This design was run with modified .lib files in place of the original ASAP7 PDK's. Gate delays, capacitances and power were changed (see the excerpt below), so these are not the results of the original ASAP7. The PDK's .lef, .gds and wire RC files are unchanged.

<file path="config.mk">
export PLATFORM = asap7
export DESIGN_NAME = addsub_iter_flat
export DESIGN_NICKNAME = d
export VERILOG_FILES = /design/src/rtl/addsub_pkg.sv /design/src/rtl/addsub_iter_if.sv /design/src/rtl/addsub_chunk.sv /design/src/rtl/addsub_iter.sv /design/src/flat_wrapper.sv
export SDC_FILE = /design/constraint.sdc
export NUM_CORES = 1
export LEC_CHECK = 0
export BC_NLDM_LIB_FILES = /design/modified/asap7sc7p5t_AO_RVT_FF_nldm_211120.lib /design/modified/asap7sc7p5t_INVBUF_RVT_FF_nldm_220122.lib /design/modified/asap7sc7p5t_OA_RVT_FF_nldm_211120.lib /design/modified/asap7sc7p5t_SIMPLE_RVT_FF_nldm_211120.lib /design/modified/asap7sc7p5t_SEQ_RVT_FF_nldm_220123.lib
export CAP_MARGIN = 20
export CORE_AREA = 1 1 18.4 18.6
export CORNER = BC
export DETAILED_ROUTE_END_ITERATION = 12
export DIE_AREA = 0 0 19.4 19.6
export DONT_BUFFER_PORTS = 1
export GPL_TIMING_DRIVEN = 0
export PLACE_DENSITY_LB_ADDON = 0.2
export SYNTH_ARGS = -nofsm -noshare
export SYNTH_HDL_FRONTEND = slang
export SYNTH_SLANG_ARGS = --single-unit
</file>
<file path="constraint.sdc">
# times in ps, capacitances in fF
create_clock -name clk -period 660 [get_ports clk]
set_input_delay 33 -clock clk [delete_from_list [all_inputs] [get_ports clk]]
set_output_delay 33 -clock clk [all_outputs]
set_load 10 [all_outputs]
</file>
<file path="src/rtl/addsub_pkg.sv">
// Shared types and constants for the iterative adder/subtractor.
package addsub_pkg;

  typedef enum logic [1:0] {
    IDLE = 2'd0,
    RUN  = 2'd1,
    DONE = 2'd2
  } state_t;

  localparam logic MODE_ADD = 1'b0;
  localparam logic MODE_SUB = 1'b1;

  // A single-chunk configuration still needs a 1-bit counter.
  function automatic int cnt_width(input int nchunk);
    return (nchunk <= 1) ? 1 : $clog2(nchunk);
  endfunction

endpackage

</file>
<file path="src/rtl/addsub_iter_if.sv">
// Operand/result handshake bundle of addsub_iter.
interface addsub_iter_if #(
  parameter int WIDTH = 64
);
  logic             in_valid;
  logic             in_ready;
  logic [WIDTH-1:0] a;
  logic [WIDTH-1:0] b;
  logic             mode;
  logic             out_valid;
  logic             out_ready;
  logic [WIDTH-1:0] s;
  logic             cout;
  logic             ovf;
  logic             zero;
  logic             neg;

  modport master (
    output in_valid, a, b, mode, out_ready,
    input  in_ready, out_valid, s, cout, ovf, zero, neg
  );

  modport slave (
    input  in_valid, a, b, mode, out_ready,
    output in_ready, out_valid, s, cout, ovf, zero, neg
  );
endinterface

</file>
<file path="src/rtl/addsub_chunk.sv">
// Combinational CHUNK-bit adder slice with carry in/out.
module addsub_chunk #(
  parameter int CHUNK = 16
) (
  input  logic             cin,
  input  logic [CHUNK-1:0] x,
  input  logic [CHUNK-1:0] y,
  output logic [CHUNK-1:0] sum,
  output logic             cout
);

  logic [CHUNK:0] full_s;

  assign full_s = {1'b0, x} + {1'b0, y} + {{CHUNK{1'b0}}, cin};
  assign sum    = full_s[CHUNK-1:0];
  assign cout   = full_s[CHUNK];

endmodule

</file>
<file path="src/rtl/addsub_iter.sv">
// Multi-cycle add/sub: one CHUNK-bit slice walks the operands LSB chunk first,
// carrying between cycles in a register; flags are produced with the last chunk.
module addsub_iter
  import addsub_pkg::*;
#(
  parameter int WIDTH = 64,
  parameter int CHUNK = 16
) (
  input  logic         clk,
  input  logic         rst_n,
  addsub_iter_if.slave bus
);

  localparam int NCHUNK = WIDTH / CHUNK;
  localparam int CNT_W  = cnt_width(NCHUNK);
  localparam logic [CNT_W-1:0] LAST_CNT = CNT_W'(NCHUNK - 1);

  if (WIDTH % CHUNK != 0) begin : g_bad_chunk
    $error("addsub_iter: WIDTH must be a multiple of CHUNK");
  end

  state_t           state_r;
  logic [CNT_W-1:0] cnt_r;
  logic             carry_r;
  logic [WIDTH-1:0] a_r;
  logic [WIDTH-1:0] bx_r;
  logic [WIDTH-1:0] s_r;
  logic             cout_r;
  logic             ovf_r;
  logic             zero_r;
  logic             neg_r;

  logic [CHUNK-1:0] a_chunk_s;
  logic [CHUNK-1:0] bx_chunk_s;
  logic [CHUNK-1:0] sum_s;
  logic             carry_s;
  logic [WIDTH-1:0] s_next_s;

  // Select the operand chunks addressed by the chunk counter.
  always_comb begin
    a_chunk_s  = '0;
    bx_chunk_s = '0;
    for (int i = 0; i < NCHUNK; i++) begin
      a_chunk_s  = a_chunk_s  | ((cnt_r == CNT_W'(i)) ? a_r[i*CHUNK +: CHUNK]  : {CHUNK{1'b0}});
      bx_chunk_s = bx_chunk_s | ((cnt_r == CNT_W'(i)) ? bx_r[i*CHUNK +: CHUNK] : {CHUNK{1'b0}});
    end
  end

  addsub_chunk #(.CHUNK(CHUNK)) u_chunk (
    .cin  (carry_r),
    .x    (a_chunk_s),
    .y    (bx_chunk_s),
    .sum  (sum_s),
    .cout (carry_s)
  );

  // Result with the current chunk merged in; flags are taken from this on the last chunk.
  always_comb begin
    s_next_s = s_r;
    for (int i = 0; i < NCHUNK; i++) begin
      s_next_s[i*CHUNK +: CHUNK] = (cnt_r == CNT_W'(i)) ? sum_s : s_r[i*CHUNK +: CHUNK];
    end
  end

  // Control FSM, operand latches and result/flag registers.
  always_ff @(posedge clk) begin
    if (!rst_n) begin
      state_r <= IDLE;
      cnt_r   <= '0;
      carry_r <= 1'b0;
      a_r     <= '0;
      bx_r    <= '0;
      s_r     <= '0;
      cout_r  <= 1'b0;
      ovf_r   <= 1'b0;
      zero_r  <= 1'b0;
      neg_r   <= 1'b0;
    end else begin
      case (state_r)
        IDLE: begin
          if (bus.in_valid) begin
            a_r     <= bus.a;
            bx_r    <= (bus.mode == MODE_SUB) ? ~bus.b : bus.b;
            carry_r <= bus.mode;
            cnt_r   <= '0;
            state_r <= RUN;
          end else begin
            state_r <= IDLE;
          end
        end
        RUN: begin
          s_r     <= s_next_s;
          carry_r <= carry_s;
          if (cnt_r == LAST_CNT) begin
            cout_r  <= carry_s;
            ovf_r   <= (a_r[WIDTH-1] == bx_r[WIDTH-1]) && (s_next_s[WIDTH-1] != a_r[WIDTH-1]);
            zero_r  <= (s_next_s == {WIDTH{1'b0}});
            neg_r   <= s_next_s[WIDTH-1];
            state_r <= DONE;
          end else begin
            cnt_r   <= cnt_r + CNT_W'(1);
          end
        end
        DONE: begin
          if (bus.out_ready) begin
            state_r <= IDLE;
          end else begin
            state_r <= DONE;
          end
        end
        default: begin
          state_r <= IDLE;
        end
      endcase
    end
  end

  assign bus.in_ready  = (state_r == IDLE);
  assign bus.out_valid = (state_r == DONE);
  assign bus.s         = s_r;
  assign bus.cout      = cout_r;
  assign bus.ovf       = ovf_r;
  assign bus.zero      = zero_r;
  assign bus.neg       = neg_r;

endmodule

</file>
<file path="src/flat_wrapper.sv">
// flat-port wrapper written by rule: the top's interface ports become plain ports
module addsub_iter_flat import addsub_pkg::*;
#(
  parameter int WIDTH = 64,
  parameter int CHUNK = 16
)
  (clk, rst_n, bus_in_valid, bus_a, bus_b, bus_mode, bus_out_ready, bus_in_ready, bus_out_valid, bus_s, bus_cout, bus_ovf, bus_zero, bus_neg);
  addsub_iter_if #(.WIDTH(WIDTH)) bus_i ();
  input  logic clk;
  input  logic rst_n;
  input wire logic [$bits(bus_i.in_valid)-1:0] bus_in_valid;
  input wire logic [$bits(bus_i.a)-1:0] bus_a;
  input wire logic [$bits(bus_i.b)-1:0] bus_b;
  input wire logic [$bits(bus_i.mode)-1:0] bus_mode;
  input wire logic [$bits(bus_i.out_ready)-1:0] bus_out_ready;
  output wire logic [$bits(bus_i.in_ready)-1:0] bus_in_ready;
  output wire logic [$bits(bus_i.out_valid)-1:0] bus_out_valid;
  output wire logic [$bits(bus_i.s)-1:0] bus_s;
  output wire logic [$bits(bus_i.cout)-1:0] bus_cout;
  output wire logic [$bits(bus_i.ovf)-1:0] bus_ovf;
  output wire logic [$bits(bus_i.zero)-1:0] bus_zero;
  output wire logic [$bits(bus_i.neg)-1:0] bus_neg;
  assign bus_i.in_valid = bus_in_valid;
  assign bus_i.a = bus_a;
  assign bus_i.b = bus_b;
  assign bus_i.mode = bus_mode;
  assign bus_i.out_ready = bus_out_ready;
  assign bus_in_ready = bus_i.in_ready;
  assign bus_out_valid = bus_i.out_valid;
  assign bus_s = bus_i.s;
  assign bus_cout = bus_i.cout;
  assign bus_ovf = bus_i.ovf;
  assign bus_zero = bus_i.zero;
  assign bus_neg = bus_i.neg;
  addsub_iter #(.WIDTH(WIDTH), .CHUNK(CHUNK)) u_core (.clk(clk), .rst_n(rst_n), .bus(bus_i));
endmodule
</file>
<file path="asap7_excerpts/config.mk">
# From asap7/config.mk (excerpt)
# A value set with ?= is a default, which the design's own settings replace.
export DONT_USE_CELLS          = *x1p*_ASAP7* *xp*_ASAP7*
export DONT_USE_CELLS          += SDF* ICG*
export IO_PLACER_H             ?= M4
export IO_PLACER_V             ?= M5
export MIN_ROUTING_LAYER       ?= M2
export MIN_CLK_ROUTING_LAYER   ?= M4
export MAX_ROUTING_LAYER       ?= M7
</file>
<file path="asap7_excerpts/tech.lef">
# From asap7/lef/asap7_tech_1x_201209.lef (excerpt)
LAYER M2
  TYPE ROUTING ;
  DIRECTION HORIZONTAL ;
  WIDTH 0.018 ;
  PITCH 0.045 0.036 ;
END M2
LAYER M3
  TYPE ROUTING ;
  DIRECTION VERTICAL ;
  PITCH 0.036 ;
  WIDTH 0.018 ;
END M3
LAYER M4
  TYPE ROUTING ;
  DIRECTION HORIZONTAL ;
  PITCH 0.048 ;
  WIDTH 0.024 ;
END M4
LAYER M5
  TYPE ROUTING ;
  DIRECTION VERTICAL ;
  PITCH 0.048 ;
  WIDTH 0.024 ;
END M5
LAYER M6
  TYPE ROUTING ;
  DIRECTION HORIZONTAL ;
  PITCH 0.064 ;
  WIDTH 0.032 ;
END M6
LAYER M7
  TYPE ROUTING ;
  DIRECTION VERTICAL ;
  PITCH 0.064 ;
  WIDTH 0.032 ;
  TYPE ROUTING ;
  DIRECTION VERTICAL ;
END M7
# From asap7/lef/asap7sc7p5t_28_R_1x_220121a.lef (excerpt)
SITE asap7sc7p5t
  CLASS CORE ;
  SIZE 0.054 BY 0.270 ;
END asap7sc7p5t
</file>
<file path="asap7_excerpts/setRC.tcl">
# From asap7/setRC.tcl (excerpt)
# Resistance in kohm and capacitance in fF, per um of wire. Final timing uses extracted values instead.
set_layer_rc -layer M2 -resistance 4.62311E-02 -capacitance 1.84542E-01
set_layer_rc -layer M3 -resistance 3.63251E-02 -capacitance 1.53955E-01
set_layer_rc -layer M4 -resistance 2.03083E-02 -capacitance 1.89434E-01
set_layer_rc -layer M5 -resistance 1.93005E-02 -capacitance 1.71593E-01
set_layer_rc -layer M6 -resistance 1.18619E-02 -capacitance 1.76146E-01
set_layer_rc -layer M7 -resistance 1.25311E-02 -capacitance 1.47030E-01
set_wire_rc -signal -resistance 3.23151E-02 -capacitance 1.73323E-01
set_wire_rc -clock -resistance 5.13971E-02 -capacitance 1.44549E-01
</file>
<file path="asap7_excerpts/modified/cells.lib">
/* Modified .lib (not the original ASAP7 values) */
/* Excerpt of the modified library that the flow read. It holds, for a selection of cell families,
   the type with the most total area after synthesis (run 1). It also covers part of the worst setup
   path after synthesis (run 1). Some of that path's arcs have their delay table, with only the
   index points near the path's slews and loads. Of an arc's conditions, only those that set its
   delay on the path are kept. The other tables are samples, cut to their first index points. All
   files have the units and conditions of the first. Other cells, attributes and tables are omitted.
   */
/* /design/modified/asap7sc7p5t_AO_RVT_FF_nldm_211120.lib (modified) */
library (asap7sc7p5t_AO_RVT_FF_nldm_211120) {
  delay_model : table_lookup;
  capacitive_load_unit (1,ff);
  leakage_power_unit : "1pW";
  time_unit : "1ps";
  voltage_unit : "1V";
  nom_voltage : 0.77;
  lu_table_template (delay_template_7x7_x1) {
    variable_1 : input_net_transition;
    variable_2 : total_output_net_capacitance;
  }
  cell (AO211x2_ASAP7_75t_R) {
    area : 0.23328;
    leakage_power () {
      value : 71.0995;
    }
    pin (Y) {
      direction : output;
      function : "(A1 * A2) + (B) + (C)";
    }
    pin (A1) {
      direction : input;
      capacitance : 1.12892;
    }
    pin (A2) {
      direction : input;
      capacitance : 1.06975;
    }
    pin (B) {
      direction : input;
      capacitance : 1.02128;
    }
    pin (C) {
      direction : input;
      capacitance : 1.06679;
    }
  }
  cell (AOI211x1_ASAP7_75t_R) {
    area : 0.17496;
    pin (Y) {
      direction : output;
      function : "(!A1 * !B * !C) + (!A2 * !B * !C)";
      timing () {
        related_pin : "A2";
        timing_sense : negative_unate;
        timing_type : combinational;
        cell_rise (delay_template_7x7_x1) {
          index_1 ("5, 10, 20, 40");
          index_2 ("0.72, 1.44");
          values ( \
            "13.9788, 18.1597", \
            "15.3775, 19.6013", \
            "17.3466, 21.991", \
            "20.0111, 25.2263" \
          );
        }
      }
    }
    pin (A1) {
      direction : input;
      capacitance : 1.03482;
    }
    pin (A2) {
      direction : input;
      capacitance : 1.12661;
    }
    pin (B) {
      direction : input;
      capacitance : 1.10183;
    }
    pin (C) {
      direction : input;
      capacitance : 1.19744;
    }
  }
}
/* /design/modified/asap7sc7p5t_INVBUF_RVT_FF_nldm_220122.lib (modified) */
library (asap7sc7p5t_INVBUF_RVT_FF_nldm_211120) {
  lu_table_template (delay_template_7x7_x1) {
    variable_1 : input_net_transition;
    variable_2 : total_output_net_capacitance;
  }
  cell (BUFx12f_ASAP7_75t_R) {
    area : 0.26244;
    pin (Y) {
      direction : output;
      function : "A";
      timing () {
        related_pin : "A";
        timing_sense : positive_unate;
        timing_type : combinational;
        cell_rise (delay_template_7x7_x1) {
          index_1 ("20, 40");
          index_2 ("5.76, 11.52, 23.04");
          values ( \
            "15.7783, 17.655, 20.8807", \
            "19.1883, 21.0962, 24.3763" \
          );
        }
      }
    }
    pin (A) {
      direction : input;
      capacitance : 2.91396;
    }
  }
  cell (BUFx2_ASAP7_75t_R) {
    area : 0.0729;
    leakage_power () {
      value : 92.1973;
    }
    pin (Y) {
      direction : output;
      function : "A";
    }
    pin (A) {
      direction : input;
      capacitance : 0.646287;
    }
  }
  cell (INVx1_ASAP7_75t_R) {
    area : 0.04374;
    leakage_power () {
      value : 31.3116;
    }
    pin (Y) {
      direction : output;
      function : "!A";
      timing () {
        related_pin : "A";
        timing_sense : negative_unate;
        timing_type : combinational;
        cell_rise (delay_template_7x7_x1) {
          index_1 ("10, 20, 40");
          index_2 ("0.72, 1.44");
          values ( \
            "9.12604, 12.1059", \
            "11.9871, 15.9453", \
            "15.984, 21.233" \
          );
        }
      }
    }
    pin (A) {
      direction : input;
      capacitance : 0.74525;
    }
  }
}
/* /design/modified/asap7sc7p5t_OA_RVT_FF_nldm_211120.lib (modified) */
library (asap7sc7p5t_OA_RVT_FF_nldm_211120) {
  lu_table_template (delay_template_7x7_x1) {
    variable_1 : input_net_transition;
    variable_2 : total_output_net_capacitance;
  }
  power_lut_template (power_template_7x7_x1) {
    variable_1 : input_transition_time;
    variable_2 : total_output_net_capacitance;
  }
  cell (OA211x2_ASAP7_75t_R) {
    area : 0.11664;
    leakage_power () {
      value : 63.7246;
    }
    pin (Y) {
      direction : output;
      function : "(A1 * B * C) + (A2 * B * C)";
      internal_power () {
        related_pin : "C";
        when : "(!A1 * A2 * B)";
        rise_power (power_template_7x7_x1) {
          index_1 ("5, 10");
          index_2 ("1.44, 2.88, 5.76");
          values ( \
            "0.229777, 0.235784, 0.24503", \
            "0.227647, 0.23345, 0.242775" \
          );
        }
      }
    }
    pin (A1) {
      direction : input;
      capacitance : 0.568224;
    }
    pin (A2) {
      direction : input;
      capacitance : 0.59894;
    }
    pin (B) {
      direction : input;
      capacitance : 0.458868;
    }
    pin (C) {
      direction : input;
      capacitance : 0.469624;
    }
  }
  cell (OA21x2_ASAP7_75t_R) {
    area : 0.10206;
    pin (Y) {
      direction : output;
      function : "(A1 * B) + (A2 * B)";
      timing () {
        related_pin : "B";
        timing_sense : positive_unate;
        timing_type : combinational;
        when : "(A1 * A2)";
        cell_fall (delay_template_7x7_x1) {
          index_1 ("10, 20, 40");
          index_2 ("1.44, 2.88");
          values ( \
            "20.496, 23.4803", \
            "24.9294, 27.9677", \
            "31.5446, 34.715" \
          );
        }
      }
    }
    pin (A1) {
      direction : input;
      capacitance : 0.649275;
    }
    pin (A2) {
      direction : input;
      capacitance : 0.680915;
    }
    pin (B) {
      direction : input;
      capacitance : 0.668137;
    }
  }
}
/* /design/modified/asap7sc7p5t_SIMPLE_RVT_FF_nldm_211120.lib (modified) */
library (asap7sc7p5t_SIMPLE_RVT_FF_nldm_250407) {
  lu_table_template (delay_template_7x7) {
    variable_1 : input_net_transition;
    variable_2 : total_output_net_capacitance;
  }
  power_lut_template (power_template_7x7) {
    variable_1 : input_transition_time;
    variable_2 : total_output_net_capacitance;
  }
  cell (AND2x2_ASAP7_75t_R) {
    area : 0.08748;
    cell_leakage_power : 76.7672;
    leakage_power () {
      value : 76.7672;
    }
    pin (Y) {
      direction : output;
      function : "(A * B)";
    }
    pin (A) {
      direction : input;
      capacitance : 0.588148;
    }
    pin (B) {
      direction : input;
      capacitance : 0.600091;
    }
  }
  cell (AND5x1_ASAP7_75t_R) {
    area : 0.11664;
    pin (Y) {
      direction : output;
      function : "(A * B * C * D * E)";
      timing () {
        related_pin : "D";
        timing_sense : positive_unate;
        timing_type : combinational;
        cell_rise (delay_template_7x7) {
          index_1 ("10, 20, 40, 80");
          index_2 ("5.76, 11.52, 23.04");
          values ( \
            "41.0617, 56.0389, 84.6934", \
            "42.3063, 57.2643, 85.9207", \
            "44.2984, 59.3072, 87.9682", \
            "47.1788, 62.345, 91.1527" \
          );
        }
      }
    }
    pin (A) {
      direction : input;
      capacitance : 0.588412;
    }
    pin (B) {
      direction : input;
      capacitance : 0.541881;
    }
    pin (C) {
      direction : input;
      capacitance : 0.540411;
    }
    pin (D) {
      direction : input;
      capacitance : 0.540076;
    }
    pin (E) {
      direction : input;
      capacitance : 0.582821;
    }
  }
  cell (FAx1_ASAP7_75t_R) {
    area : 0.20412;
    pin (CON) {
      direction : output;
      function : "(!A * !B) + (!A * !CI) + (!B * !CI)";
      timing () {
        related_pin : "B";
        timing_sense : negative_unate;
        timing_type : combinational;
        when : "(A * !CI)";
        cell_fall (delay_template_7x7) {
          index_1 ("5, 10, 20");
          index_2 ("1.44, 2.88, 5.76");
          values ( \
            "18.5529, 25.7285, 39.8496", \
            "20.2842, 27.4995, 41.6617", \
            "23.8504, 31.1303, 45.3544" \
          );
        }
      }
    }
    pin (SN) {
      direction : output;
      function : "(A * B * !CI) + (A * !B * CI) + (!A * B * CI) + (!A * !B * !CI)";
    }
    pin (A) {
      direction : input;
      capacitance : 2.4928;
    }
    pin (B) {
      direction : input;
      capacitance : 2.73522;
    }
    pin (CI) {
      direction : input;
      capacitance : 2.01457;
    }
  }
  cell (MAJx2_ASAP7_75t_R) {
    area : 0.13122;
    cell_leakage_power : 70.163;
    leakage_power () {
      value : 70.163;
    }
    pin (Y) {
      direction : output;
      function : "(A * B) + (A * C) + (B * C)";
    }
    pin (A) {
      direction : input;
      capacitance : 0.805309;
    }
    pin (B) {
      direction : input;
      capacitance : 1.52585;
    }
    pin (C) {
      direction : input;
      capacitance : 1.31401;
    }
  }
  cell (NAND2x1_ASAP7_75t_R) {
    area : 0.08748;
    cell_leakage_power : 70.8321;
    leakage_power () {
      value : 70.8321;
    }
    pin (Y) {
      direction : output;
      function : "(!A) + (!B)";
      timing () {
        related_pin : "A";
        timing_sense : negative_unate;
        timing_type : combinational;
        cell_fall (delay_template_7x7) {
          index_1 ("10, 20, 40, 80");
          index_2 ("0.72, 1.44");
          values ( \
            "8.55, 10.7315", \
            "9.99706, 12.5134", \
            "11.7169, 14.9226", \
            "13.0384, 17.3789" \
          );
        }
      }
      internal_power () {
        related_pin : "B";
        rise_power (power_template_7x7) {
          index_1 ("5, 10, 20");
          index_2 ("0.72, 1.44, 2.88");
          values ( \
            "0.212373, 0.232193, 0.250327", \
            "0.193697, 0.210893, 0.230893", \
            "0.187094, 0.197381, 0.211182" \
          );
        }
      }
    }
    pin (A) {
      direction : input;
      capacitance : 1.2732;
    }
    pin (B) {
      direction : input;
      capacitance : 1.27505;
    }
  }
  cell (NOR2x1_ASAP7_75t_R) {
    area : 0.08748;
    cell_leakage_power : 35.7809;
    leakage_power () {
      value : 35.7809;
    }
    pin (Y) {
      direction : output;
      function : "(!A * !B)";
      timing () {
        related_pin : "A";
        timing_sense : negative_unate;
        timing_type : combinational;
        cell_rise (delay_template_7x7) {
          index_1 ("5, 10");
          index_2 ("0.72, 1.44");
          values ( \
            "6.0407, 7.72253", \
            "7.12574, 8.86125" \
          );
        }
      }
    }
    pin (A) {
      direction : input;
      capacitance : 1.25286;
    }
    pin (B) {
      direction : input;
      capacitance : 1.26982;
    }
  }
  cell (OR2x2_ASAP7_75t_R) {
    area : 0.08748;
    cell_leakage_power : 116.411;
    leakage_power () {
      value : 116.411;
    }
    pin (Y) {
      direction : output;
      function : "(A) + (B)";
    }
    pin (A) {
      direction : input;
      capacitance : 0.643013;
    }
    pin (B) {
      direction : input;
      capacitance : 0.640687;
    }
  }
  cell (OR4x1_ASAP7_75t_R) {
    area : 0.10206;
    pin (Y) {
      direction : output;
      function : "(A) + (B) + (C) + (D)";
      timing () {
        related_pin : "A";
        timing_sense : positive_unate;
        timing_type : combinational;
        cell_fall (delay_template_7x7) {
          index_1 ("10, 20");
          index_2 ("1.44, 2.88, 5.76");
          values ( \
            "34.0851, 40.3344, 50.8669", \
            "37.6637, 43.9066, 54.4478" \
          );
        }
      }
    }
    pin (A) {
      direction : input;
      capacitance : 0.735762;
    }
    pin (B) {
      direction : input;
      capacitance : 0.687282;
    }
    pin (C) {
      direction : input;
      capacitance : 0.685814;
    }
    pin (D) {
      direction : input;
      capacitance : 0.706096;
    }
  }
  cell (XOR2x2_ASAP7_75t_R) {
    area : 0.16038;
    cell_leakage_power : 130.908;
    leakage_power () {
      value : 130.908;
    }
    pin (Y) {
      direction : output;
      function : "(A * !B) + (!A * B)";
      timing () {
        related_pin : "B";
        timing_sense : positive_unate;
        timing_type : combinational;
        when : "!A";
        cell_fall (delay_template_7x7) {
          index_1 ("10, 20");
          index_2 ("1.44, 2.88, 5.76");
          values ( \
            "20.1634, 22.7648, 27.0446", \
            "22.5159, 25.1152, 29.395" \
          );
        }
      }
    }
    pin (A) {
      direction : input;
      capacitance : 1.21491;
    }
    pin (B) {
      direction : input;
      capacitance : 1.31972;
    }
  }
}
/* /design/modified/asap7sc7p5t_SEQ_RVT_FF_nldm_220123.lib (modified) */
library (asap7sc7p5t_SEQ_RVT_FF_nldm_220123) {
  lu_table_template (delay_template_7x7) {
    variable_1 : input_net_transition;
    variable_2 : total_output_net_capacitance;
  }
  power_lut_template (passive_power_template_7x1) {
    variable_1 : input_transition_time;
  }
  cell (DFFHQNx1_ASAP7_75t_R) {
    area : 0.2916;
    leakage_power () {
      value : 129.6;
    }
    pin (QN) {
      direction : output;
      function : "IQN";
      timing () {
        related_pin : "CLK";
        timing_sense : non_unate;
        timing_type : rising_edge;
        cell_rise (delay_template_7x7) {
          index_1 ("5, 10, 20");
          index_2 ("2.88, 5.76");
          values ( \
            "42.1076, 51.133", \
            "43.6315, 52.6772", \
            "46.204, 55.2309" \
          );
        }
      }
    }
    pin (CLK) {
      direction : input;
      capacitance : 0.553331;
      internal_power () {
        when : "(!D * !QN)";
        fall_power (passive_power_template_7x1) {
          index_1 ("5, 10, 20");
          values ( \
            "0.481759, 0.47787, 0.474409" \
          );
        }
      }
    }
    pin (D) {
      direction : input;
      capacitance : 0.658631;
    }
    ff (IQN,IQNN) {
      clocked_on : "CLK";
      next_state : "!D";
    }
  }
}
</file>
Results with the modified .lib:
# Cells and area after synthesis (run 1), for the excerpt's cell types
[synth_cell_usage]
columns = ["cell_type", "n", "area_um2"]
rows = [
  ["DFFHQNx1", 201, 58.612],
  ["OA211x2", 230, 26.827],
  ["NAND2x1", 206, 18.021],
  ["XOR2x2", 57, 9.142],
  ["BUFx2", 93, 6.780],
  ["INVx1", 125, 5.468],
  ["AO211x2", 23, 5.365],
  ["AND2x2", 49, 4.287],
  ["OR2x2", 40, 3.499],
  ["AOI211x1", 19, 3.324],
  ["OA21x2", 19, 1.939],
  ["NOR2x1", 22, 1.925],
  ["OR4x1", 12, 1.225],
  ["AND5x1", 6, 0.700],
  ["BUFx12f", 2, 0.525],
  ["MAJx2", 4, 0.525],
  ["FAx1", 2, 0.408],
  ["other types (23)", 206, 24.640],
  ["total", 1316, 173.210],
]

# Cell delays on the worst setup path before layout (run 1)
# No wires, ideal clock.
[synth_launch]
path_type = "flip-flop to flip-flop"
launch_clock_arrival_ps = 0.0
[synth_path_arcs]
columns = ["cell_type", "pins", "edges", "input_transition_ps", "load_fF", "arc_delay_ps"]
rows = [
  ["DFFHQNx1", "CLK to QN", "rise to rise", 0.0, 5.13, 47.6],
  ["BUFx12f", "A to Y", "rise to rise", 38.1, 13.78, 21.4],
  ["BUFx2", "A to Y", "rise to rise", 12.5, 6.43, 22.4],
  ["BUFx2", "A to Y", "rise to rise", 22.0, 8.70, 27.8],
  ["BUFx2", "A to Y", "rise to rise", 28.8, 7.87, 28.0],
  ["BUFx2", "A to Y", "rise to rise", 26.5, 8.75, 28.8],
  ["NAND2x1", "A to Y", "rise to fall", 29.0, 0.45, 9.7],
  ["OA211x2", "B to Y", "fall to fall", 11.5, 0.75, 38.0],
  ["INVx1", "A to Y", "fall to rise", 13.8, 0.67, 10.0],
  ["OA21x2", "B to Y", "rise to rise", 11.5, 2.73, 28.5],
  ["FAx1", "B to CON", "rise to fall", 18.6, 3.24, 32.4],
  ["FAx1", "A to CON", "fall to rise", 50.1, 0.75, 28.3],
  ["INVx1", "A to Y", "rise to fall", 38.4, 2.64, 24.0],
  ["OA21x2", "B to Y", "fall to fall", 29.7, 0.71, 26.6],
  ["OR4x1", "D to Y", "fall to fall", 9.3, 1.91, 40.7],
  ["AO31x2", "A2 to Y", "fall to fall", 21.4, 3.77, 30.9],
  ["AO21x1", "A2 to Y", "fall to fall", 18.7, 1.31, 28.0],
  ["XOR2x2", "B to Y", "fall to fall", 15.0, 5.74, 28.2],
  ["OR4x1", "A to Y", "fall to fall", 19.2, 1.97, 39.7],
  ["OR4x1", "D to Y", "fall to fall", 21.7, 1.13, 39.4],
  ["AOI211x1", "A2 to Y", "fall to rise", 16.6, 0.54, 15.6],
  ["AND5x1", "D to Y", "rise to rise", 20.6, 0.72, 29.3],
  ["AO21x2", "A2 to Y", "rise to rise", 11.6, 0.66, 23.1],
]
[synth_capture]
t_arrival_ps = 648.3
t_required_ps = 644.8
setup_slack_ps = -3.5

Results with the modified .lib:
==> flow_metrics.tcl, run 1 <==
set metrics [dict create \
    run_status "finished clean" \
    portBuffers 0 \
    worst_pin_slew_ps 151 \
    cp_max_fo 19 \
    gp_congestion 0.658 \
    place.detailed.hpwl_um 3460 \
    synth.top_cells.by_count "OA211x2 (230), NAND2x1 (206), DFFHQNx1 (201)" \
    cts_sinks 201 \
    critPathSlowestCell "OA211x2" \
    die-area_um2 380 \
    netlist_area_um2 173 \
    drive_above_1_share 0.541 \
    clkLatencyLatePin_ps 77 \
    finalInstanceArea_um2 202 \
    hold_viol 0 \
    synth_cell_types 40 \
    powerDensity_mw_per_mm2 5690 \
    drtPass1Iterations 5 \
    final_util 0.673 \
    grt.overflow.total 0 \
    synth_ff_type "DFFHQNx1" \
    num_antenna_cells 0 \
    ant_nets 0 \
    first_global_vias 12300 \
    avgSynthCellArea_um2 0.132 \
    post-route-period-util 0.973 \
    required_ps 724 \
    route.detailed.drc 0 \
    ys_seq_area_frac 0.338 \
    io_pins 203 \
    ir_worst_vdd_v 0.00181 \
    max-slew-margin-rel 0.529 \
    async_reset_ff_frac 0 \
    crit_type "reg -> reg" \
    max_freq_mhz 1560 \
    cts_tree "done" \
    chipHeight_um 19.6 \
    synth.area.top_cells "DFFHQNx1 (34%), OA211x2 (15%), NAND2x1 (10%)" \
    cts_buffer_depth 3 \
    cpPeakStageDelay_ps 52 \
    via_count 13800 \
    yosysTopAreaCellShare 0.338 \
    synthCells 1316 \
    cp-endpoint "u_core.bus.zero$_SDFFE_PN0P_" \
    clk_pin_slew_ps 13 \
    reg2reg_depth 18 \
    r2r_setup_slack_ps 18 \
    track_usage 0.143 \
    crit_chain "BUFx2 > BUFx4f > OA211x2 > INVx1 > OA21x2 > FAx1 > FAx1 > INVx1 > OA21x2 > OR4x1 > AO31x2 > AO21x1 > XOR2x2 > OR4x1 > OR4x1 > AOI211x1 > AND5x1 > AO21x2" \
    regToRegEndpoint "u_core.bus.zero$_SDFFE_PN0P_" \
    setup_viol 0 \
    cp_common_cell "OR4x1" \
    dr_wl_m4_um 576 \
    area_growth_pct 16.4 \
    layout_min_cycle_time_ps 642 \
    min-delay-start "bus_b[25]" \
    maxCapViolCount 0 \
    cp.arrival_ps 707 \
    drt-m2-wl_um 1610 \
    die_x_um 19.4 \
    yosysWarnings 1 \
    rows 64 \
    hp-class "in -> reg" \
    start_util 0.578 \
    yosys.area.top_type "DFFHQNx1" \
    start_kind "flop" \
    final_net_count 1721 \
    dr_wl_m3_um 2290 \
    fillers 1561 \
    htreeDepth 1 \
    wl_um 4700 \
    drt_iter0_drc 310 \
    slew_violations 0 \
    grt_max_degree 29 \
    coreArea_um2 300 \
    synth_nets 1451 \
    startpoint "u_core.cnt_r[1]$_SDFFE_PN0P_" \
    wire_per_inst_um 2.72 \
    grt_pass1_wl_um 6860 \
    synth-seq-cells 201 \
    skew_ps 7.07 \
    yosysMostFrequentCell "OA211x2" \
    p_leak_nw 114 \
    rsz0062_at_grt "false" \
    cts_root_buffer "BUFx4" \
    r2r_start "u_core.cnt_r[1]$_SDFFE_PN0P_" \
    dpl_cell_area_um2 177 \
    routed_via_density 7.99 \
    hold_ws_ps 3.22 \
    endpoint_kind "flop" \
    cts_buffers 23 \
]
-- power by group --
part,internal [mW],leakage [nW],switching (mW)
clock,0.149,5.84,0.182
combinational,0.170,80.4,0.282
sequential,0.334,28.0,0.0310
total,0.653,114,0.495
-- sequential cells by signal (all words and copies together) (netlist names) --
| name | cells |
|---|---|
| u_core.a_r | 64 |
| u_core.bus.cout | 1 |
| u_core.bus.neg | 1 |
| u_core.bus.ovf | 1 |
| u_core.bus.s | 64 |
| u_core.bus.zero | 1 |
| u_core.bx_r | 64 |
| u_core.carry_r | 1 |
| u_core.cnt_r | 2 |
| u_core.state_r | 2 |
-- kinds of logic after synthesis --
| logic type | count (synthesis) | share of synthesized area |
|---|---|---|
| compound gates | 413 | 0.298 |
| simple gates | 375 | 0.194 |
| buf+inv | 231 | 0.0810 |
| flops | 201 | 0.338 |
| xor+xnor | 90 | 0.0833 |
| fa+ha+maj | 6 | 0.00539 |
-- per-layer routing --
layer  track usage  part of all wire  vias up
M6               0                 0        0
M3           0.298              0.49     1122
M4          0.0372              0.12      182
M2           0.319              0.34     7425
M5          0.0406             0.046        2
M1               -                 -     5088
M7               0                 0        -
-- final cells by class --
type                            instances  area, um^2  share of cell area
Multi-Input combinational cell        884         101               0.499
Sequential cell                       201        58.6               0.291
Timing Repair Buffer                  250        18.3              0.0905
Buffer                                 99        8.19              0.0406
Clock buffer                           39        6.23              0.0309
Inverter                              127        5.58              0.0277
Tap cell                              128        3.73              0.0185
Clock inverter                          2       0.423             0.00210
-- placed cells by master (no fill, tap or decap), types with 23 or more instances in the layout --
cell      netlist  final
OR2x2          40     40
XOR2x2         57     57
AO211x2        23     23
AND2x2         49     49
INVx1         125    125
NAND2x1       206    206
DFFHQNx1      201    200
BUFx2          93    340
BUFx8           0     26
AO21x1         58     58
XNOR2x2        33     33
OA211x2       230    230
-- repair_timing --
item | in CTS | in global routing
hold buffers | 225 | 23
pin swaps | 3 | 2
setup buffers | 2 | 0
gates resized for setup | 5 | 1
endpoints found under the hold margin | 115 | 23
endpoints found under the setup margin | 3 | 1
-- worst max-delay path, delay by kind of cell, from the launching register on --
| family | cells | cell delay [ps] |
|---|---|---|
| xor+xnor | 1 | 30 |
| buf+inv | 4 | 112 |
| flops | 1 | 45 |
| simple gates | 4 | 158 |
| compound gates | 7 | 213 |
| fa+ha+maj | 2 | 64 |
-- stage by stage --
stage | cells | total power, mW | worst slack (ps) | TNS [ps]
2_1_floorplan | 1316 | 0.728 | 1.27 | 0
3_3_place_gp | 1444 | 0.786 | -59.0 | -73.0
3_5_place_dp | 1444 | 0.789 | -58.3 | -72.0
4_1_cts | 1709 | 1.14 | 3.59 | 0
5_1_grt | 1730 | 1.18 | 0.993 | 0
6_report | 1730 | 1.15 | 17.5 | 0
-- worst min-delay path by stage --
stage,to,slack (ps),cells past startpoint
detailed placement,u_core.bus.neg$_SDFFE_PN0P_,43,1
finish,u_core.bx_r[25]$_SDFFE_PN0P_,3,3
CTS,u_core.a_r[0]$_SDFFE_PN0P_,0.02,3
floorplan,u_core.bus.neg$_SDFFE_PN0P_,40,1
global route,u_core.bx_r[28]$_SDFFE_PN0P_,0.3,3
global placement,u_core.bus.neg$_SDFFE_PN0P_,42,1
Power figures use the tool's default switching activity.
==> run 2: changes to the inputs <==
Settings changed: CORE_AREA 1 1 18.4 18.6 to 1 1 21 17.2, DIE_AREA 0 0 19.4 19.6 to 0 0 22 18.2.
Clock period 660 ps to 545 ps, I/O delays scaled along.
Results with the modified .lib:
==> flow_metrics.tcl, run 2 (synthesis gave the netlist of run 1 again) <==
set metrics [dict create \
    maxCapViolCount 0 \
    run_status "complete, but fails checks" \
    use_m2 0.368 \
    rows 59 \
    crit_type "reg -> reg" \
    powerDensity_mw_per_mm2 6830 \
    drive_above_1_share 0.564 \
    cts_root_buffer "BUFx4" \
    fin_ws_ps -29.8 \
    r2r_start "u_core.cnt_r[1]$_SDFFE_PN0P_" \
    rsz0062_at_grt "true" \
    hold_viol 0 \
    max-slew-margin-rel 0.445 \
    worstPathBufferInverterCount 5 \
    via_count 14300 \
    cp_common_cell "OR4x1" \
    track_usage 0.148 \
    ant_nets 0 \
    grt_pass1_wl_um 7290 \
    p_leak_nw 121 \
    die-area_um2 400 \
    worst_pin_slew_ps 178 \
    r2r_setup_slack_ps -30 \
    dpl_cell_area_um2 178 \
    grt_max_degree 29 \
    post-route-period-util 1.05 \
    start_kind "flop" \
    total_power_mw 1.42 \
    io_pins 203 \
    grt.overflow.total 0 \
    required_ps 611 \
    max_freq_mhz 1740 \
    cpPeakStageDelay_ps 44 \
    gr-usage-m3 0.283 \
    regToRegEndpoint "u_core.bus.zero$_SDFFE_PN0P_" \
    portBuffers 0 \
    drt_iter0_drc 392 \
    final_util 0.654 \
    critPathSlowestCell "OA211x2" \
    drt-m2-wl_um 1950 \
    cp.arrival_ps 640 \
    violations "negative setup slack" \
    htreeDepth 1 \
    holdPathStages 3 \
    route.detailed.drc 0 \
    area_growth_pct 19.9 \
    reg2reg_depth 19 \
    ir_worst_vdd_v 0.00231 \
    cts_tree "done" \
    layout_common_cells "BUFx2 (393), OA211x2 (230), NAND2x1 (204)" \
    coreArea_um2 317 \
    num_antenna_cells 0 \
    skew_ps 6.06 \
    dr_wl_m3_um 2260 \
    final_net_count 1797 \
    use_m4 0.0456 \
    chipHeight_um 18.2 \
    layout_min_cycle_time_ps 575 \
    cts_buffers 22 \
    finalInstanceArea_um2 208 \
    dr_wl_m4_um 677 \
    endpoint_kind "flop" \
    place.detailed.hpwl_um 3650 \
    cp_max_fo 14 \
    path_delay_family "compound AO/OA/AOI/OAI gates" \
    setup_tns_ps -41.9 \
    crit_chain "BUFx6f > BUFx12f > OA211x2 > INVx1 > OA21x2 > FAx1 > BUFx3 > FAx1 > INVx1 > OA21x2 > OR4x1 > AO31x2 > AO21x1 > XOR2x2 > OR4x1 > OR4x1 > AOI211x1 > AND5x1 > AO21x2" \
    slew_violations 0 \
    drtPass1Iterations 4 \
    cts_sinks 201 \
    gp_congestion 0.632 \
    hp-class "in -> reg" \
    top_usage_layer "M2" \
    min-delay-start "bus_a[50]" \
    setup_viol 2 \
    die_x_um 22 \
    wire_per_inst_um 2.81 \
    hold_path_end "u_core.a_r[50]$_SDFFE_PN0P_" \
    cts_buffer_depth 3 \
    clk_pin_slew_ps 14 \
    final_common_cell "BUFx2" \
    routed_via_density 7.97 \
    wl_um 5050 \
    clkLatencyLatePin_ps 76 \
    first_global_vias 12700 \
    start_util 0.546 \
]
[run 2: cell types whose count changed in the layout (fill, tap and decap cells not counted), moves of 2 or more]
cell,delta
BUFx6f,+2
NAND2x2,+2
NAND2x1,-2
BUFx12f,+2
BUFx3,+19
INVx1,-2
BUFx2,+53
INVx2,+2
[run 2: layout make-up]
type / count / area, um^2
clock inverter: 1 / 0.0729
sequential: 201 / 58.6
buffer: 98 / 8.53
timing repair buffer: 328 / 24.3
tap: 118 / 3.44
clock buffer: 39 / 6.39
inverter: 127 / 5.61
multi-input combinational: 884 / 101
fill: 1640 / 110
[run 2: through the flow]
stage / setup slack (ps) / cells / hold WS [ps]
floorplan: -64.1 / 1316 / 40.4
global placement: -112 / 1434 / 42.7
CTS: -26.1 / 1785 / -4.15
global route: -40.8 / 1796 / 0.265
detailed placement: -116 / 1434 / 42.2
finish: -29.8 / 1796 / 4.99
[run 2: tightest hold or removal path: stages]
cell and delay [ps]:
BUFx2 10, OR2x2 17, OA211x2 24
[run 2: report_power, final]
part | total [mW] | switching (mW) | internal [mW] | leakage, nW
clock | 0.402 | 0.218 | 0.184 | 5.92
combinational | 0.575 | 0.354 | 0.221 | 86.7
sequential | 0.442 | 0.0377 | 0.404 | 28.0
total | 1.42 | 0.609 | 0.809 | 121
[run 2: what timing repair did]
action / in CTS / in global routing
endpoints found under the hold margin: 145 / 7
setup buffers: 18 / 4
hold buffers: 298 / 7
gates cloned: 0 / 1
endpoints found under the setup margin: 29 / 10
gates resized for setup: 13 / 1
pin swaps: 21 / 12
[run 2: worst max-delay path by stage]
stage                                             from                           end  slack [ps]  cells after the start
after floorplan           u_core.cnt_r[0]$_SDFFE_PN0P_  u_core.bus.zero$_SDFFE_PN0P_         -64                     22
after global placement    u_core.cnt_r[1]$_SDFFE_PN0P_  u_core.bus.zero$_SDFFE_PN0P_        -112                     20
after detailed placement  u_core.cnt_r[1]$_SDFFE_PN0P_  u_core.bus.zero$_SDFFE_PN0P_        -116                     20
after CTS                 u_core.cnt_r[0]$_SDFFE_PN0P_  u_core.bus.zero$_SDFFE_PN0P_         -26                     22
after global routing      u_core.cnt_r[1]$_SDFFE_PN0P_  u_core.bus.zero$_SDFFE_PN0P_         -41                     19
final                     u_core.cnt_r[1]$_SDFFE_PN0P_  u_core.bus.zero$_SDFFE_PN0P_         -30                     19
[run 2: layer usage]
layer,vias to the layer above,share of wire
M1,5240,-
M2,7744,0.39
M3,1134,0.45
M4,194,0.13
M5,2,0.033
M6,0,0.00079
M7,-,0
==> run 3: changes to the inputs <==
==> constraint.sdc (replaced) <==
# times in ps, capacitances in fF
create_clock -name clk -period 545 [get_ports clk]
set_input_delay 27.25 -clock clk [delete_from_list [all_inputs] [get_ports clk]]
set_output_delay 27.25 -clock clk [all_outputs]
set_load 2 [all_outputs]
Results with the modified .lib:
==> flow_metrics.tcl, run 3 (synthesis gave the netlist of run 1 again) <==
set metrics [dict create \
    finalInstanceArea_um2 208 \
    r2r_setup_slack_ps -34 \
    maxCapViolCount 0 \
    max-slew-margin-rel 0.456 \
    chipHeight_um 18.2 \
    cts_tree "done" \
    dpl_cell_area_um2 178 \
    portBuffers 0 \
    layout_min_cycle_time_ps 579 \
    grt.overflow.total 0 \
    dp.cells 1434 \
    endpoint_kind "flop" \
    rsz0062_at_grt "true" \
    critPathSlowestCell "DFFHQNx2" \
    r2r_start "u_core.cnt_r[0]$_SDFFE_PN0P_" \
    grt_max_degree 29 \
    intPower_mw 0.809 \
    grt_pass1_wl_um 7290 \
    gp_congestion 0.632 \
    via_count 14300 \
    post-route-period-util 1.06 \
    powerDensity_mw_per_mm2 6700 \
    ir_worst_vdd_v 0.00229 \
    regToRegEndpoint "u_core.bus.zero$_SDFFE_PN0P_" \
    clkLatencyLatePin_ps 75 \
    share_comb_of_total_power 0.393 \
    track_usage 0.148 \
    cts_root_buffer "BUFx4" \
    crit_chain "BUFx12f > BUFx12f > NAND2x2 > OA211x2 > INVx1 > OA21x2 > FAx1 > FAx1 > INVx1 > OA21x2 > OR4x1 > AO31x2 > AO21x1 > XOR2x2 > OR4x1 > OR4x1 > AOI211x1 > AND5x1 > AO21x2" \
    clk_pin_slew_ps 14 \
    wire_per_inst_um 2.82 \
    final_net_count 1796 \
    area_growth_pct 19.9 \
    fin_ws_ps -34.1 \
    drtPass1Iterations 6 \
    drt_iter0_drc 364 \
    drive_above_1_share 0.564 \
    instances_no_fill 1795 \
    num_antenna_cells 0 \
    first_global_vias 12700 \
    final_common_cell "BUFx2" \
    reg2reg_depth 19 \
    crit_type "reg -> reg" \
    routed_via_density 7.95 \
    slew_violations 0 \
    cts_buffer_depth 3 \
    pwr-share-seq 0.318 \
    hold_path_end "u_core.a_r[50]$_SDFFE_PN0P_" \
    start_kind "flop" \
    wl_um 5050 \
    start_util 0.546 \
    ant_nets 0 \
    rows 59 \
    htreeDepth 1 \
    die-area_um2 400 \
    switching_share 0.419 \
    violations "negative setup slack" \
    setup_viol 3 \
    holdPathStages 3 \
    route.detailed.drc 0 \
    cp.arrival_ps 645 \
    cpPeakStageDelay_ps 48 \
    run_status "complete, but fails checks" \
    cts_sinks 201 \
    hold_viol 0 \
    cp_max_fo 8 \
    io_pins 203 \
    required_ps 611 \
    die_x_um 22 \
    skew_ps 5.55 \
    dp_slack_ps -116 \
    max_freq_mhz 1730 \
    min-delay-start "bus_a[50]" \
    cts_buffers 22 \
    p_leak_nw 121 \
    hp-class "in -> reg" \
    worst_pin_slew_ps 174 \
    switching_power_mw 0.583 \
    pwr-share-clk 0.289 \
    total_power_mw 1.39 \
    layout_common_cells "BUFx2 (393), OA211x2 (230), NAND2x1 (204)" \
    coreArea_um2 317 \
    place.detailed.hpwl_um 3650 \
    cp_common_cell "OR4x1" \
]
[run 3: changes by cell type in the layout (fill, tap and decap cells not counted), sizes merged]
cell  delta
BUF      -1
[run 3: routing by layer]
metal  share of wire  routed length [um]  vias up  track usage
M1                 -                   -     5238            -
M2              0.38                1950     7693        0.367
M3              0.45                2260     1159        0.283
M4              0.14                 688      185       0.0456
M5             0.032                 163        0       0.0264
M6                 0                   0        0            0
M7                 0                   0        -            0
[run 3: final cells by class]
type | count | area [um^2]
inverter | 127 | 5.61
tap | 118 | 3.44
clock inverter | 1 | 0.0729
buffer | 98 | 8.53
clock buffer | 39 | 6.39
sequential | 201 | 58.6
timing repair buffer | 327 | 24.2
multi-input combinational | 884 | 101
fill | 1639 | 110
[run 3: repair_timing]
action,CTS,global route
setup buffers,17,4
gates resized for setup,13,1
endpoints found under the setup margin,29,11
endpoints found under the hold margin,145,7
hold buffers,298,7
cloned,0,1
pin swaps,20,11
[run 3: worst max path at each step]
stage | to | from | depth (start not counted)
global route | u_core.bus.zero$_SDFFE_PN0P_ | u_core.cnt_r[1]$_SDFFE_PN0P_ | 18
global placement | u_core.bus.zero$_SDFFE_PN0P_ | u_core.cnt_r[1]$_SDFFE_PN0P_ | 20
finish | u_core.bus.zero$_SDFFE_PN0P_ | u_core.cnt_r[0]$_SDFFE_PN0P_ | 19
floorplan | u_core.bus.zero$_SDFFE_PN0P_ | u_core.cnt_r[0]$_SDFFE_PN0P_ | 22
detailed placement | u_core.bus.zero$_SDFFE_PN0P_ | u_core.cnt_r[1]$_SDFFE_PN0P_ | 20
CTS | u_core.bus.zero$_SDFFE_PN0P_ | u_core.cnt_r[0]$_SDFFE_PN0P_ | 21
[run 3: critical path: cells and delay by family, from the launching register on]
family                   cells  cell delay (ps)
adder cells (fa/ha/maj)      2               66
AO/OA/AOI/OAI                7              196
buffers and inverters        4               63
AND/OR/NAND/NOR              5              160
flip-flops                   1               48
XOR/XNOR                     1               27
[run 3: through the flow]
stage / hold WS, ps / TNS [ps] / utilization
floorplan: 40.4 / -108 / -
global placement: 42.7 / -755 / 0.559
detailed placement: 42.2 / -827 / 0.559
CTS: -4.15 / -58.4 / 0.652
global route: 0.265 / -109 / 0.654
finish: 4.57 / -51.7 / 0.654
[run 3: power by group through the flow]
stage               Sequential, mW  Combinational (mW)  Clock (mW)
global route                 0.443               0.565       0.420
CTS                          0.442               0.538       0.402
floorplan                    0.446               0.412           0
finish                       0.442               0.547       0.402
global placement             0.452               0.478           0
detailed placement           0.452               0.481           0
